File: src/rtl/seven_seg_display_scanner_if.sv
// Bundle between the clock counter chain (master) and the 4-digit display
// scanner (slave): BCD time digits and blink requests in, board pin levels out.
interface seven_seg_display_scanner_if;
  logic [3:0] counter1;
  logic [2:0] counter2;
  logic [3:0] counter3;
  logic [1:0] counter4;
  logic [5:0] counter_seconds;
  logic       blink_min;
  logic       blink_hr;
  logic [3:0] anode;
  logic [6:0] seg;
  logic       dp;

  modport master (
    output counter1, counter2, counter3, counter4, counter_seconds,
    output blink_min, blink_hr,
    input  anode, seg, dp
  );

  modport slave (
    input  counter1, counter2, counter3, counter4, counter_seconds,
    input  blink_min, blink_hr,
    output anode, seg, dp
  );
endinterface

File: src/rtl/seven_seg_display_scanner.sv
// Time-multiplexed 4-digit common-anode 7-segment driver with field blinking,
// colon flash and a dead slot per digit. Optional: LEADING_ZERO_BLANK_EN.
module seven_seg_display_scanner #(
  parameter int unsigned REFRESH_DIV = 100000,
  parameter int unsigned BLINK_DIV   = 50000000
) (
  input  logic                          clk_out,
  input  logic                          reset,
  seven_seg_display_scanner_if.slave    disp
);

  localparam int unsigned RW = (REFRESH_DIV > 1) ? $clog2(REFRESH_DIV) : 1;
  localparam int unsigned BW = (BLINK_DIV > 1) ? $clog2(BLINK_DIV) : 1;
  localparam logic [RW-1:0] REFRESH_LAST = RW'(REFRESH_DIV - 1);
  localparam logic [BW-1:0] BLINK_LAST   = BW'(BLINK_DIV - 1);

  logic [RW-1:0] refresh_cnt_q, refresh_cnt_d;
  logic [BW-1:0] blink_cnt_q, blink_cnt_d;
  logic [1:0]    index_q, index_d;
  logic          blink_phase_q, blink_phase_d;
  logic [3:0]    anode_q, anode_d;
  logic [6:0]    seg_q, seg_d;
  logic          dp_q, dp_d;

  logic          refresh_last;
  logic          blink_last;
  logic [3:0]    digit;
  logic          group_blink;

  // Active-high segment pattern; illegal BCD returns all segments off.
  function automatic logic [6:0] seg_pattern(input logic [3:0] v);
    case (v)
      4'd0:    return 7'h3F;
      4'd1:    return 7'h06;
      4'd2:    return 7'h5B;
      4'd3:    return 7'h4F;
      4'd4:    return 7'h66;
      4'd5:    return 7'h6D;
      4'd6:    return 7'h7D;
      4'd7:    return 7'h07;
      4'd8:    return 7'h7F;
      4'd9:    return 7'h6F;
      default: return 7'h00;
    endcase
  endfunction

  always_comb begin
    // NOTE: every always_comb output gets a default first so no path infers a latch.
    refresh_last  = (refresh_cnt_q == REFRESH_LAST);
    refresh_cnt_d = refresh_last ? '0 : refresh_cnt_q + 1'b1;
    index_d       = refresh_last ? index_q + 2'd1 : index_q;

    blink_last    = (blink_cnt_q == BLINK_LAST);
    blink_cnt_d   = blink_last ? '0 : blink_cnt_q + 1'b1;
    blink_phase_d = blink_last ? ~blink_phase_q : blink_phase_q;

    case (index_q)
      2'd0:    digit = disp.counter1;
      2'd1:    digit = {1'b0, disp.counter2};
      2'd2:    digit = disp.counter3;
      default: digit = {2'b00, disp.counter4};
    endcase
    group_blink = index_q[1] ? disp.blink_hr : disp.blink_min;

    anode_d = 4'b1111;
    seg_d   = 7'h7F;
    dp_d    = 1'b1;
    // Last count of each slot stays dark to stop the next digit ghosting.
    if (!refresh_last) begin
      anode_d = ~(4'b0001 << index_q);
      seg_d   = ~seg_pattern(digit);
      dp_d    = !(index_q == 2'd2 && !disp.counter_seconds[0]);
      if (!blink_phase_q && group_blink) anode_d = 4'b1111;
`ifdef LEADING_ZERO_BLANK_EN
      if (index_q == 2'd3 && disp.counter4 == 2'd0) anode_d = 4'b1111;
`endif
    end
  end

  always_ff @(posedge clk_out) begin
    // NOTE: sequential state uses non-blocking assignments so all registers update together.
    if (!reset) begin
      refresh_cnt_q <= '0;
      index_q       <= 2'd0;
      blink_cnt_q   <= '0;
      blink_phase_q <= 1'b1;
      anode_q       <= 4'b1111;
      seg_q         <= 7'h7F;
      dp_q          <= 1'b1;
    end else begin
      refresh_cnt_q <= refresh_cnt_d;
      index_q       <= index_d;
      blink_cnt_q   <= blink_cnt_d;
      blink_phase_q <= blink_phase_d;
      anode_q       <= anode_d;
      seg_q         <= seg_d;
      dp_q          <= dp_d;
    end
  end

  assign disp.anode = anode_q;
  assign disp.seg   = seg_q;
  assign disp.dp    = dp_q;

endmodule

File: src/flat_wrapper.sv
// flat-port wrapper written by rule: the top's interface ports become plain ports
module seven_seg_display_scanner_flat 
#(
  parameter int unsigned REFRESH_DIV = 100000,
  parameter int unsigned BLINK_DIV   = 50000000
)
  (clk_out, reset, disp_counter1, disp_counter2, disp_counter3, disp_counter4, disp_counter_seconds, disp_blink_min, disp_blink_hr, disp_anode, disp_seg, disp_dp);
  seven_seg_display_scanner_if disp_i ();
  input  logic clk_out;
  input  logic reset;
  input wire logic [$bits(disp_i.counter1)-1:0] disp_counter1;
  input wire logic [$bits(disp_i.counter2)-1:0] disp_counter2;
  input wire logic [$bits(disp_i.counter3)-1:0] disp_counter3;
  input wire logic [$bits(disp_i.counter4)-1:0] disp_counter4;
  input wire logic [$bits(disp_i.counter_seconds)-1:0] disp_counter_seconds;
  input wire logic [$bits(disp_i.blink_min)-1:0] disp_blink_min;
  input wire logic [$bits(disp_i.blink_hr)-1:0] disp_blink_hr;
  output wire logic [$bits(disp_i.anode)-1:0] disp_anode;
  output wire logic [$bits(disp_i.seg)-1:0] disp_seg;
  output wire logic [$bits(disp_i.dp)-1:0] disp_dp;
  assign disp_i.counter1 = disp_counter1;
  assign disp_i.counter2 = disp_counter2;
  assign disp_i.counter3 = disp_counter3;
  assign disp_i.counter4 = disp_counter4;
  assign disp_i.counter_seconds = disp_counter_seconds;
  assign disp_i.blink_min = disp_blink_min;
  assign disp_i.blink_hr = disp_blink_hr;
  assign disp_anode = disp_i.anode;
  assign disp_seg = disp_i.seg;
  assign disp_dp = disp_i.dp;
  seven_seg_display_scanner #(.REFRESH_DIV(REFRESH_DIV), .BLINK_DIV(BLINK_DIV)) u_core (.clk_out(clk_out), .reset(reset), .disp(disp_i));
endmodule
File: config.mk
export PLATFORM = ihp-sg13g2
export DESIGN_NAME = seven_seg_display_scanner_flat
export DESIGN_NICKNAME = d
export VERILOG_FILES = /design/src/rtl/seven_seg_display_scanner_if.sv /design/src/rtl/seven_seg_display_scanner.sv /design/src/flat_wrapper.sv
export SDC_FILE = /design/constraint.sdc
export NUM_CORES = 1
export LEC_CHECK = 0
export BUFFER_PORTS_ARGS = -buffer_cell sg13g2_buf_1
export CELL_PAD_IN_SITES_DETAIL_PLACEMENT = 1
export CELL_PAD_IN_SITES_GLOBAL_PLACEMENT = 1
export CORE_ASPECT_RATIO = 1.2
export CORE_UTILIZATION = 51
export CTS_CLUSTER_SIZE = 5
export DETAILED_ROUTE_END_ITERATION = 10
export PLACE_DENSITY = 0.9
export SLEW_MARGIN = 20
export SYNTH_ARGS = -nofsm -noshare
export SYNTH_HDL_FRONTEND = slang
export SYNTH_SLANG_ARGS = --single-unit
File: constraint.sdc
create_clock -name clk_out -period 1.95 [get_ports clk_out]
set_input_delay 0 -clock clk_out [delete_from_list [all_inputs] [get_ports clk_out]]
set_output_delay 0 -clock clk_out [all_outputs]
set_load 0.01 [all_outputs]
# --- Yosys cells after proc, flatten, opt, wreduce, memory -nomap -nowiden ---
# Memories as Yosys holds them, arrays and structs flattened.
# Index checks and enable logic that the tools add are counted.
op_classes:
  add_sub_neg: 3
  n_eq_ne: 4
  shift: 1
  n_mux: 3
  n_bitwise: 4
  reduce_logical: 9
ops:
  columns: ["op", "count"]
  rows:
  - ["adder 26 x 1 -> 26 bit (second input constant)", 1]
  - ["== test 26 bit (second input constant)", 1]
  - ["adder 17 x 1 -> 17 bit (second input constant)", 1]
  - ["== test 17 bit (second input constant)", 1]
  - ["case mux 4 bit (3 select lines)", 1]
  - ["two-way mux 7 bit", 1]
  - ["inverter 7 bit", 1]
  - ["inverter 4 bit", 1]
  - ["OR reduction 2 bit", 2]
  - ["<< shifter 1 x 2 -> 4 bit (first input constant)", 1]
  - ["logical NOT 1 bit", 3]
  - ["OR reduction 3 bit", 1]
  - ["adder 2 x 1 -> 2 bit (second input constant)", 1]
  - ["== test 2 x 1 -> 1 bit (second input constant)", 1]
  - ["== test 2 bit (second input constant)", 1]
  - ["logical AND 1 bit", 2]
  - ["logical NOT 2 bit", 1]
  - ["inverter 1 bit", 2]
  - ["two-way mux 1 bit", 1]
word_totals:
  register_bits: 58
  romBits: 112
  input_bits: 23
  out_inout_bits: 12
  word_cells: 32
  mem_count: 1
mem_list:
  columns: ["memory", "depth", "word_bits", "read_ports", "rd_clocked_by_memory_dff", "write_ports", "line", "source"]
  rows:
  - ["(no name shown)", 16, 7, 1, 0, 0, "seven_seg_display_scanner.sv:32", "case (v)"]

# --- Depth between registers and ports, before layout ---
# Gate-level depths: netlist of run 1.
# An unclocked memory read counts as a cell.
depth:
  depth_word: 5
  depth_mapped: 7
  ltp_nobuf: 5

# --- Worst setup path after synthesis of run 1 ---
# OpenSTA, ideal clock, no wires.
synth_timing:
  path_type: "register to register"
  start: "register u_core.blink_cnt_q[6]"
  end: "register u_core.blink_cnt_q[20]"
  setup_ps: 119
  arrival_ps: 1054
  required_time_ps: 1831
  path_slack_ps: 777
  path_stages_with_launch: 8
  n_path_buf: 2
  period_less_slack_ps: 1173
  path_cell_list: "dfrbpq_1 -> buf_8 -> and2_1 -> nand4_1 -> nor4_2 -> nand2b_2 -> buf_8 -> nor2_1"
synth_between:
  elab_chain_cells: 2
  elab_cells_between_ends: 3
  classes_between: "add/sub: 1; eq/ne: 1; reduce/logical: 1"
synth_lines:
  columns: ["element", "line", "source"]
  rows:
  - ["start, declared", "seven_seg_display_scanner.sv:18", "logic [BW-1:0] blink_cnt_q, blink_cnt_d;"]
  - ["start signal, assigned", "seven_seg_display_scanner.sv:93", "blink_cnt_q <= blink_cnt_d;"]
  - ["parallel branches: the longest is 2 deep, another holds adder 26 x 1 -> 26 bit", null, null]
# Several ways; the timed one is not identified.
# A chain may end at the register's enable or synchronous reset.

# --- Worst setup path after layout of run 1 ---
layout_timing:
  start: "register u_core.blink_cnt_q[13]"
  end: "register u_core.blink_cnt_q[14]"
# Same word-level chain as after synthesis.

==> metrics.txt, run 1 <==
status=finished, violations left; violated checks=max-fanout violations; htree depth=4; CTS Buf Count=17; vias=2239; die width=127.8 microns; RSZ-0062 raised after global routing=false; maxcap violations=0; Tapcells=0; Fmax achieved=659.9 MHz; hpwl dp=6493 microns; ratio of cells with drive above 1 in the final layout=5.432%; DIE AREA=0.01872 sq mm; I/O Buffers=29; relative slew slack=83.64%; GR Overflow Total=0; mux share of post-synthesis cell area=2.477%; class of the most critical setup path=reg -> reg; ANT nets after route=0; most frequent cells in the layout=dfrbpq_1 (58), tiehi (58), nor2_1 (45); worst path bufs/invs=1; Tightest Hold Check Type=in -> reg; capture point of the worst reg-to-reg path=u_core.blink_cnt_q[14]$_SDFF_PP0_; 1st-iter DRT viols=198; post-DR wirelength/cell=22.25 microns; max-slew violations=0; P_leak=221.6 nW; vias in the first global route=2304; min Tclk post-route=1.515 ns; Initial Util=52.21%; final wirelength=9012 microns; r2r worst-path depth=6; largest family of logic cells by synthesized area=simple AND/OR/NAND/NOR gates; synthesis warning total=1; crit-path leading delay family=simple AND/OR/NAND/NOR gates; Slew @ Worst Pin=0.4102 ns; Residual DRC=0; Setup violations, final=0; CP max-delay cell=nand4_1; gpl congestion=0.5747; largest net degree at the start of global routing=17; Final Hold Viols=0; DP Area=0.005857 sq mm; worst-skew pair later-pin latency=0.33 ns; clk buf depth=2; PD cells=420.1 mW/mm^2; Root Driver=buf_4; initial antenna violation count=0; fin area=0.006347 sq mm; Die Y=146.4 microns; Syn Area/Cell=18.25 sq um; element type at the critical path start=register; Synth cell types=31; Placeable Area=0.01010 sq mm; I/O pin cnt=35; global-route wire length before repair=14990 microns; critical path cell sequence=and2_1 > nand4_1 > nor4_2 > nand2b_2 > buf_1 > nor2_1; post-synthesis sequential area ratio=53.87%; setup bufs post-CTS=0; HP Start=disp_counter3[2]; crit-path max FO=8; FF+latch count, synth=58; Final period util=77.72%; worst path arrival time=1.72 ns; CTS tree=done; FF-to-FF setup slack=0.43 ns; worst vdd ir=1.628 mV; Clock Sinks=58; n_diodes=0; WHS Path Cells=4; cell row count=29; max incr delay on CP=0.32 ns; final setup TNS=0 ns; Hold Path End=u_core.disp.seg[2]$_SDFF_PP1_; RR Startpoint=u_core.blink_cnt_q[13]$_SDFF_PP0_; Area Growth Syn to Fin=20.33%; CP required=2.16 ns; pins over their fanout limit=1; Total GRT Usage=7.505%; Nets=424; Compound-Gate Fraction of Synth Area=3.781%; Crit. End Element=register; simple-gate share of the synthesized area=24.29%; iteration count of the initial detailed-routing pass=4; routed vias/inst=5.528; Syn Inst Count=289; clock-pin slew on the worst setup and hold paths=0.03 ns; XOR/XNOR share of the synthesized area=11.83%; mapped cell area=0.005274 sq mm; worst clock skew=0.003242 ns
## worst min-delay path, delay by kind of cell
family | cells | cell delay [ns]
AO/OA/AOI/OAI | 2 | 0.20
buffers and inverters | 1 | 0.06
AND/OR/NAND/NOR | 1 | 0.07
## kinds of logic (layout without fill, tap and decap cells)
group                  count (synthesis)  after routing
buffers and inverters                 20             79
XOR/XNOR                              43             43
other                                  1             58
AO/OA/AOI/OAI                         20             20
AND/OR/NAND/NOR                      142            142
multiplexers                           5              5
flip-flops                            58             58
## synthesized netlist by cell type
master / n / area (sq um)
a21o_1: 3 / 38.10
a21oi_1: 6 / 54.43
a22oi_1: 4 / 43.39
and2_1: 16 / 145.2
and4_1: 4 / 58.06
and4_2: 1 / 16.33
buf_1: 2 / 14.52
buf_2: 4 / 36.29
buf_4: 1 / 14.52
buf_8: 3 / 70.76
dfrbpq_1: 58 / 2841
inv_1: 10 / 54.43
mux2_1: 3 / 54.43
mux4_1: 2 / 76.20
nand2_1: 20 / 145.2
nand2b_1: 1 / 9.072
nand2b_2: 1 / 14.52
nand3_1: 16 / 145.2
nand3b_1: 1 / 12.70
nand4_1: 14 / 152.4
nor2_1: 45 / 326.6
nor2b_1: 5 / 45.36
nor2b_2: 1 / 12.70
nor3_1: 7 / 63.50
nor4_1: 6 / 65.32
nor4_2: 2 / 43.55
o21ai_1: 7 / 63.50
or3_1: 2 / 25.40
tiehi: 1 / 7.258
xnor2_1: 25 / 362.9
xor2_1: 18 / 261.3
## state kept, by name (all words and copies together), names as in the netlist
register              cells
u_core.blink_cnt_q       26
u_core.blink_phase_q      1
u_core.disp.anode         4
u_core.disp.dp            1
u_core.disp.seg           7
u_core.index_q            2
u_core.refresh_cnt_q     17
## stage by stage
step	total power (W)	std cells	setup slack (ns)	hold slack, ns	utilization, %
2_1_floorplan	0.001679	346	0.7771	0.1095	-
3_3_place_gp	0.001698	378	0.4901	0.1726	57.97
3_5_place_dp	0.001702	378	0.4328	0.1688	57.97
4_1_cts	0.002688	405	0.4115	0.05162	62.82
5_1_grt	0.002760	405	0.2819	0.06897	62.82
6_report	0.002667	405	0.4345	0.07424	62.82
## layout make-up
type                       instances  area, sq um
tie                               58        420.9
clock buffer                      17        391.9
clock inverter                     6        32.66
fill                             665         3756
sequential                        58         2841
timing repair buffer              46        370.1
inverter                          10        54.43
multi-input combinational        210         2235
## metal layers
layer	vias up	share of wire, %	wire [microns]	GRT usage (%)
Metal1	1205	-	-	-
Metal2	991	63	5712	22.48
Metal3	43	34	3043	8.926
Metal4	0	2.8	255	0.07404
Metal5	-	0	0	0
## power breakdown
group          internal (W)  switching [W]
Combinational     0.0000311      0.0000507
Sequential          0.00160     0.00000893
Clock              0.000626       0.000346
Total               0.00226       0.000405
## what timing repair did
item	in CTS	in global routing
hold endpoints to repair	8	0
hold buffers	4	0
gates resized for setup	0	0
## worst max-delay path by stage
stage | depth (start not counted) | start | slack (ns) | end
floorplan | 7 | u_core.blink_cnt_q[6]$_SDFF_PP0_ | 0.78 | u_core.blink_cnt_q[20]$_SDFF_PP0_
global placement | 6 | u_core.blink_cnt_q[2]$_SDFF_PP0_ | 0.49 | u_core.blink_cnt_q[22]$_SDFF_PP0_
detailed placement | 6 | u_core.blink_cnt_q[13]$_SDFF_PP0_ | 0.43 | u_core.blink_cnt_q[15]$_SDFF_PP0_
CTS | 6 | u_core.blink_cnt_q[13]$_SDFF_PP0_ | 0.41 | u_core.blink_cnt_q[15]$_SDFF_PP0_
global route | 6 | u_core.blink_cnt_q[13]$_SDFF_PP0_ | 0.28 | u_core.blink_cnt_q[14]$_SDFF_PP0_
finish | 6 | u_core.blink_cnt_q[13]$_SDFF_PP0_ | 0.43 | u_core.blink_cnt_q[14]$_SDFF_PP0_
Power figures use the tool's default switching activity.
==> inputs of run 2 (changes only) <==
--- a/config.mk
+++ b/config.mk
@@ -5,14 +5,15 @@
 export SDC_FILE = /design/constraint.sdc
 export NUM_CORES = 1
 export LEC_CHECK = 0
+export ABC_AREA = 1
 export BUFFER_PORTS_ARGS = -buffer_cell sg13g2_buf_1
 export CELL_PAD_IN_SITES_DETAIL_PLACEMENT = 1
 export CELL_PAD_IN_SITES_GLOBAL_PLACEMENT = 1
 export CORE_ASPECT_RATIO = 1.2
-export CORE_UTILIZATION = 51
+export CORE_UTILIZATION = 45
 export CTS_CLUSTER_SIZE = 5
 export DETAILED_ROUTE_END_ITERATION = 10
-export PLACE_DENSITY = 0.9
+export PLACE_DENSITY = 0.84
 export SLEW_MARGIN = 20
 export SYNTH_ARGS = -nofsm -noshare
 export SYNTH_HDL_FRONTEND = slang
==> constraint.sdc (replaced) <==
create_clock -name clk_out -period 1.4 [get_ports clk_out]
set_input_delay 0 -clock clk_out [delete_from_list [all_inputs] [get_ports clk_out]]
set_output_delay 0 -clock clk_out [all_outputs]
set_load 0.01 [all_outputs]
==> metrics.txt, run 2 <==
Syn Inst Count=315; Initial Util=47.17%; Tightest Hold Check Type=in -> reg; simple-gate share of the synthesized area=31.95%; Largest Register=u_core.blink_cnt_q; Placeable Area=0.01037 sq mm; fin area=0.006568 sq mm; global-route wire length before repair=16370 microns; pins over their fanout limit=1; post-route insts no fill=478; Metal4 wire len=118 microns; largest net degree at the start of global routing=17; worst path arrival time=1.81 ns; clk buf depth=2; Residual DRC=0; max-slew violations=0; synthesis warning total=1; final wirelength=10280 microns; violated checks=max-fanout violations, negative setup slack; GR Overflow Total=0; routed wl Metal3=3717 microns; DRT Metal2 WL=6439 microns; ANT nets after route=0; Power, Total=0.003727 W; post-synth top area share=58.11%; most frequent cells in the layout=buf_1 (71), tiehi (58), inv_1 (56); I/O Buffers=29; post-synth top area cell=dfrbpq_1; worst-skew pair later-pin latency=0.33 ns; most common cell after layout, fill and taps aside=buf_1; ratio of cells with drive above 1 in the final layout=15.48%; initial antenna violation count=0; maxcap violations=0; synth top area cells=dfrbpq_1 (58%), nor2_1 (8.3%), nor3_1 (7.2%); Clock Sinks=58; iteration count of the initial detailed-routing pass=4; Post-synth top cells=dfrbpq_1 (58), nor2_1 (56), inv_1 (54); post-synthesis sequential area ratio=58.11%; class of the most critical setup path=reg -> reg; vias in the first global route=2633; hpwl dp=7076 microns; n_diodes=0; Final period util=115.2%; worst vdd ir=7.513 mV; Compound-Gate Fraction of Synth Area=3.041%; FF+latch count, synth=58; max incr delay on CP=0.19 ns; min Tclk post-route=1.613 ns; RSZ-0062 raised after global routing=true; vias=2427; DP Area=0.005841 sq mm; DIE AREA=0.01942 sq mm; Tapcells=0; htree depth=4; CTS Buf Count=17; CTS tree=done; top-count cell post-synth=dfrbpq_1; Die Y=149.2 microns; ys flop type=dfrbpq_1; Total GRT Usage=7.632%; Area Growth Syn to Fin=34.32%; largest family of logic cells by synthesized area=simple AND/OR/NAND/NOR gates; Slew @ Worst Pin=0.2462 ns; Root Driver=buf_4; cell row count=29; I/O pin cnt=35; clock-pin slew on the worst setup and hold paths=0.03 ns; worst setup margin=-0.2125 ns; crit-path max FO=5; pre-CTS setup slack=-0.1676 ns; Synth cell types=23; 1st-iter DRT viols=134; Crit. End Element=register; relative slew slack=90.18%; CP required=1.60 ns; routed vias/inst=5.077; Syn Area/Cell=15.52 sq um; PD cells=567.4 mW/mm^2; CP max-delay cell=dfrbpq_2; gpl congestion=0.5028; mapped cell area=0.004890 sq mm; Nets=497; post-DR wirelength/cell=21.50 microns; Final Hold Viols=0; element type at the critical path start=register; die width=130.2 microns; status=finished, violations left; P_leak=213.2 nW; most used cell along the critical path=nor3_2; XOR/XNOR share of the synthesized area=0.2969%; mux share of post-synthesis cell area=0%; final setup TNS=-1.437 ns; Fmax achieved=620.2 MHz; dpl cells=437; worst clock skew=0.003593 ns; max reg flops=26; critical path cell sequence=nand2_2 > nor3_2 > nand4_1 > buf_2 > nor3_2 > nand3_1 > nor3_2 > nand3_1 > buf_4 > nor3_2 > buf_1 > o21ai_1 > nor2_1; Setup violations, final=12
[run 2: cell count changes in the layout (fill, tap and decap cells not counted), sizes merged, moves of 9 or more]
cell / before / now
nor3: 7 / 45
nor2: 45 / 58
and2: 16 / 1
nand2: 20 / 46
buf: 59 / 98
inv: 16 / 60
xor2: 18 / 0
xnor2: 25 / 1
nand4: 14 / 5
[run 2: cell families after synthesis]
kind of cell / Yosys count
AOI/OAI and AO/OA: 16
buffers and inverters: 57
other: 1
DFF: 58
and+or+nand+nor: 182
xor gates and xnor gates: 1
[run 2: worst max-delay path: cells and delay by family, from the launching register on]
kind | cells | cell delay (ns)
AOI/OAI and AO/OA | 1 | 0.07
DFF | 1 | 0.19
and+or+nand+nor | 9 | 0.90
buffers and inverters | 3 | 0.33
[run 2: what timing repair did]
item                                    4_1_cts  5_1_grt
hold buffers                                  5        0
endpoints found under the setup margin       13       33
setup buffers                                 9        7
endpoints found under the hold margin        11        0
pin swaps                                     2       11
gates resized for setup                      17       19
[run 2: layout make-up]
type	count	area [sq um]
Fill cell	723	3798
Sequential cell	58	2850
Multi-Input combinational cell	199	1849
Timing Repair Buffer	86	722.1
Tie cell	58	420.9
Clock buffer	17	391.9
Inverter	54	301.2
Clock inverter	6	32.66
[run 2: through the flow]
stage               hold WS [ns]  util [%]
global placement          0.1783     56.35
global route             0.01915     63.36
detailed placement        0.1911     56.35
CTS                     0.003398     62.30
floorplan                0.08470         -
finish                   0.02689     63.36
[run 2: per-layer routing]
metal / global-route usage, % / share of wire (%)
Metal2: 22.43 / 63
Metal3: 9.980 / 36
Metal4: 0 / 1.1
Metal5: 0 / 0
[run 2: final timing paths]
kind	slack, ns	cells past startpoint	startpoint	end
max	-0.21	13	u_core.blink_cnt_q[1]$_SDFF_PP0_	u_core.blink_cnt_q[20]$_SDFF_PP0_
min	0.03	5	disp_counter1[2]	u_core.disp.seg[2]$_SDFF_PP1_
max reg2reg	-0.21	13	u_core.blink_cnt_q[1]$_SDFF_PP0_	u_core.blink_cnt_q[20]$_SDFF_PP0_
min reg2reg	0.31	2	u_core.refresh_cnt_q[13]$_SDFF_PP0_	u_core.refresh_cnt_q[13]$_SDFF_PP0_
[run 2: power by group]
part           internal [W]  total, W  switching [W]
combinational     0.0000480  0.000129      0.0000813
sequential          0.00224   0.00224     0.00000705
clock              0.000872   0.00135       0.000482
==> inputs of run 3 (changes only) <==
==> constraint.sdc (replaced) <==
create_clock -name clk_out -period 1.4 [get_ports clk_out]
set_input_delay 0.28 -clock clk_out [delete_from_list [all_inputs] [get_ports clk_out]]
set_output_delay 0.28 -clock clk_out [all_outputs]
set_load 0.01 [all_outputs]
==> metrics.txt, run 3 (same netlist as run 2, synthesis figures left out) <==
ANT nets after route=0; RR Startpoint=u_core.blink_cnt_q[1]$_SDFF_PP0_; Crit. End Element=register; Initial Util=47.17%; critical path cell sequence=nand2_2 > nor3_2 > nand4_1 > nor3_2 > nand3_1 > nor3_2 > nand3_1 > buf_1 > nor3_2 > nand3_1 > nand2_1 > nor2_2; FF-to-FF setup slack=-0.29 ns; Total GRT Usage=8.104%; CTS tree=done; Die Y=149.2 microns; worst setup margin=-0.2879 ns; Core Util, Final=67.60%; clk buf depth=2; CP max-delay cell=dfrbpq_2; RSZ-0062 raised after global routing=true; Setup violations, final=23; iteration count of the initial detailed-routing pass=5; most used cell along the critical path=nor3_2; maxcap violations=0; worst-skew pair later-pin latency=0.34 ns; Residual DRC=0; htree depth=4; GR Overflow Total=0; Hold Path End=u_core.disp.dp$_SDFF_PP1_; cell row count=29; Placeable Area=0.01037 sq mm; max reg flops=26; clock-pin slew on the worst setup and hold paths=0.04 ns; I/O Buffers=29; HP Start=disp_counter_seconds[0]; capture point of the worst reg-to-reg path=u_core.blink_cnt_q[25]$_SDFF_PP0_; post-DR wirelength/cell=27.50 microns; Fmax achieved=592.4 MHz; vias=2937; 1st-iter DRT viols=278; largest net degree at the start of global routing=17; DIE AREA=0.01942 sq mm; Final period util=120.6%; CTS Buf Count=17; Hold Buf Count CTS=0; Tapcells=0; PD cells=547.6 mW/mm^2; Nets=533; most frequent cells in the layout=buf_1 (96), tiehi (58), inv_1 (53), dfrbpq_1 (53), nor2_1 (38); class of the most critical setup path=reg -> reg; global-route wire length before repair=17190 microns; vias in the first global route=2724; P_leak=184.1 nW; die width=130.2 microns; Tightest Hold Check Type=in -> reg; min Tclk post-route=1.688 ns; max-slew violations=0; initial antenna violation count=0; Area Growth Syn to Fin=43.30%; post-route insts no fill=514; I/O pin cnt=35; hpwl dp=6470 microns; final wirelength=14130 microns; element type at the critical path start=register; worst vdd ir=3.852 mV; ratio of cells with drive above 1 in the final layout=22.57%; routed vias/inst=5.714; Root Driver=buf_4; CP required=1.62 ns; dpl cells=438; r2r worst-path depth=12; gpl congestion=0.4967; relative slew slack=90.30%; Largest Register=u_core.blink_cnt_q; violated checks=max-fanout violations, negative setup slack; Slew @ Worst Pin=0.2431 ns; Final Hold Viols=0; WHS Path Cells=3; max incr delay on CP=0.20 ns; most common cell after layout, fill and taps aside=buf_1; pins over their fanout limit=1; Clock Sinks=58; pre-CTS setup slack=-0.1754 ns; status=finished, violations left; n_diodes=0; worst clock skew=0.008011 ns; crit-path max FO=3; worst path arrival time=1.91 ns
run 3: cell count changes in the layout (fill, tap and decap cells not counted), sizes merged:
cell / before / now
buf: 98 / 139
dlygate4sd3: 5 / 0
run 3: layout make-up:
cell class	instances	area, sq um
Fill cell	711	3358
Sequential cell	58	2850
Multi-Input combinational cell	199	1996
Timing Repair Buffer	122	990.7
Tie cell	58	420.9
Clock buffer	17	391.9
Inverter	54	324.8
Clock inverter	6	32.66
run 3: how the worst max path moves through the flow:
stage	startpoint	endpoint	cells past startpoint
finish	u_core.blink_cnt_q[1]$_SDFF_PP0_	u_core.blink_cnt_q[25]$_SDFF_PP0_	12
global route	u_core.blink_cnt_q[1]$_SDFF_PP0_	u_core.blink_cnt_q[20]$_SDFF_PP0_	11
CTS	u_core.blink_cnt_q[1]$_SDFF_PP0_	u_core.blink_cnt_q[20]$_SDFF_PP0_	11
detailed placement	u_core.blink_cnt_q[1]$_SDFF_PP0_	u_core.blink_cnt_q[23]$_SDFF_PP0_	10
global placement	u_core.blink_cnt_q[1]$_SDFF_PP0_	u_core.blink_cnt_q[22]$_SDFF_PP0_	11
floorplan	u_core.blink_cnt_q[1]$_SDFF_PP0_	u_core.blink_cnt_q[21]$_SDFF_PP0_	11
run 3: what timing repair did:
| item | in CTS | in global routing |
|---|---|---|
| setup buffers | 36 | 35 |
| gates resized for setup | 24 | 62 |
| endpoints found under the setup margin | 15 | 43 |
| pin swaps | 12 | 23 |
run 3: power breakdown:
group	total (W)	internal [W]	switching (W)
clock	0.00144	0.000873	0.000571
sequential	0.00224	0.00224	0.00000929
combinational	0.000148	0.0000483	0.0000993
total	0.00384	0.00316	0.000680
run 3: worst max-delay path, delay by kind of cell (launching register included):
kind,cells,cell delay (ns)
and+or+nand+nor,11,1.23
DFF,1,0.20
buffers and inverters,1,0.13
run 3: layer usage:
layer	GRT usage (%)	up-vias	share of wire (%)	wire (microns)
Metal5	0	-	0.12	17
Metal4	0.4242	2	7.5	1064
Metal3	10.16	140	33	4691
Metal2	24.00	1403	59	8359
Metal1	-	1392	-	-
run 3: metrics by stage:
step	power, W	cell area [sq um]	TNS, ns	hold slack [ns]
detailed placement	0.002368	5841	-1.190	0.2594
global placement	0.002364	5841	-0.5500	0.2570
finish	0.003837	7007	-3.523	0.1462
global route	0.003936	7007	-8.132	0.1414
floorplan	0.002321	5327	-1.323	0.2463
CTS	0.003751	6610	-1.121	0.1186
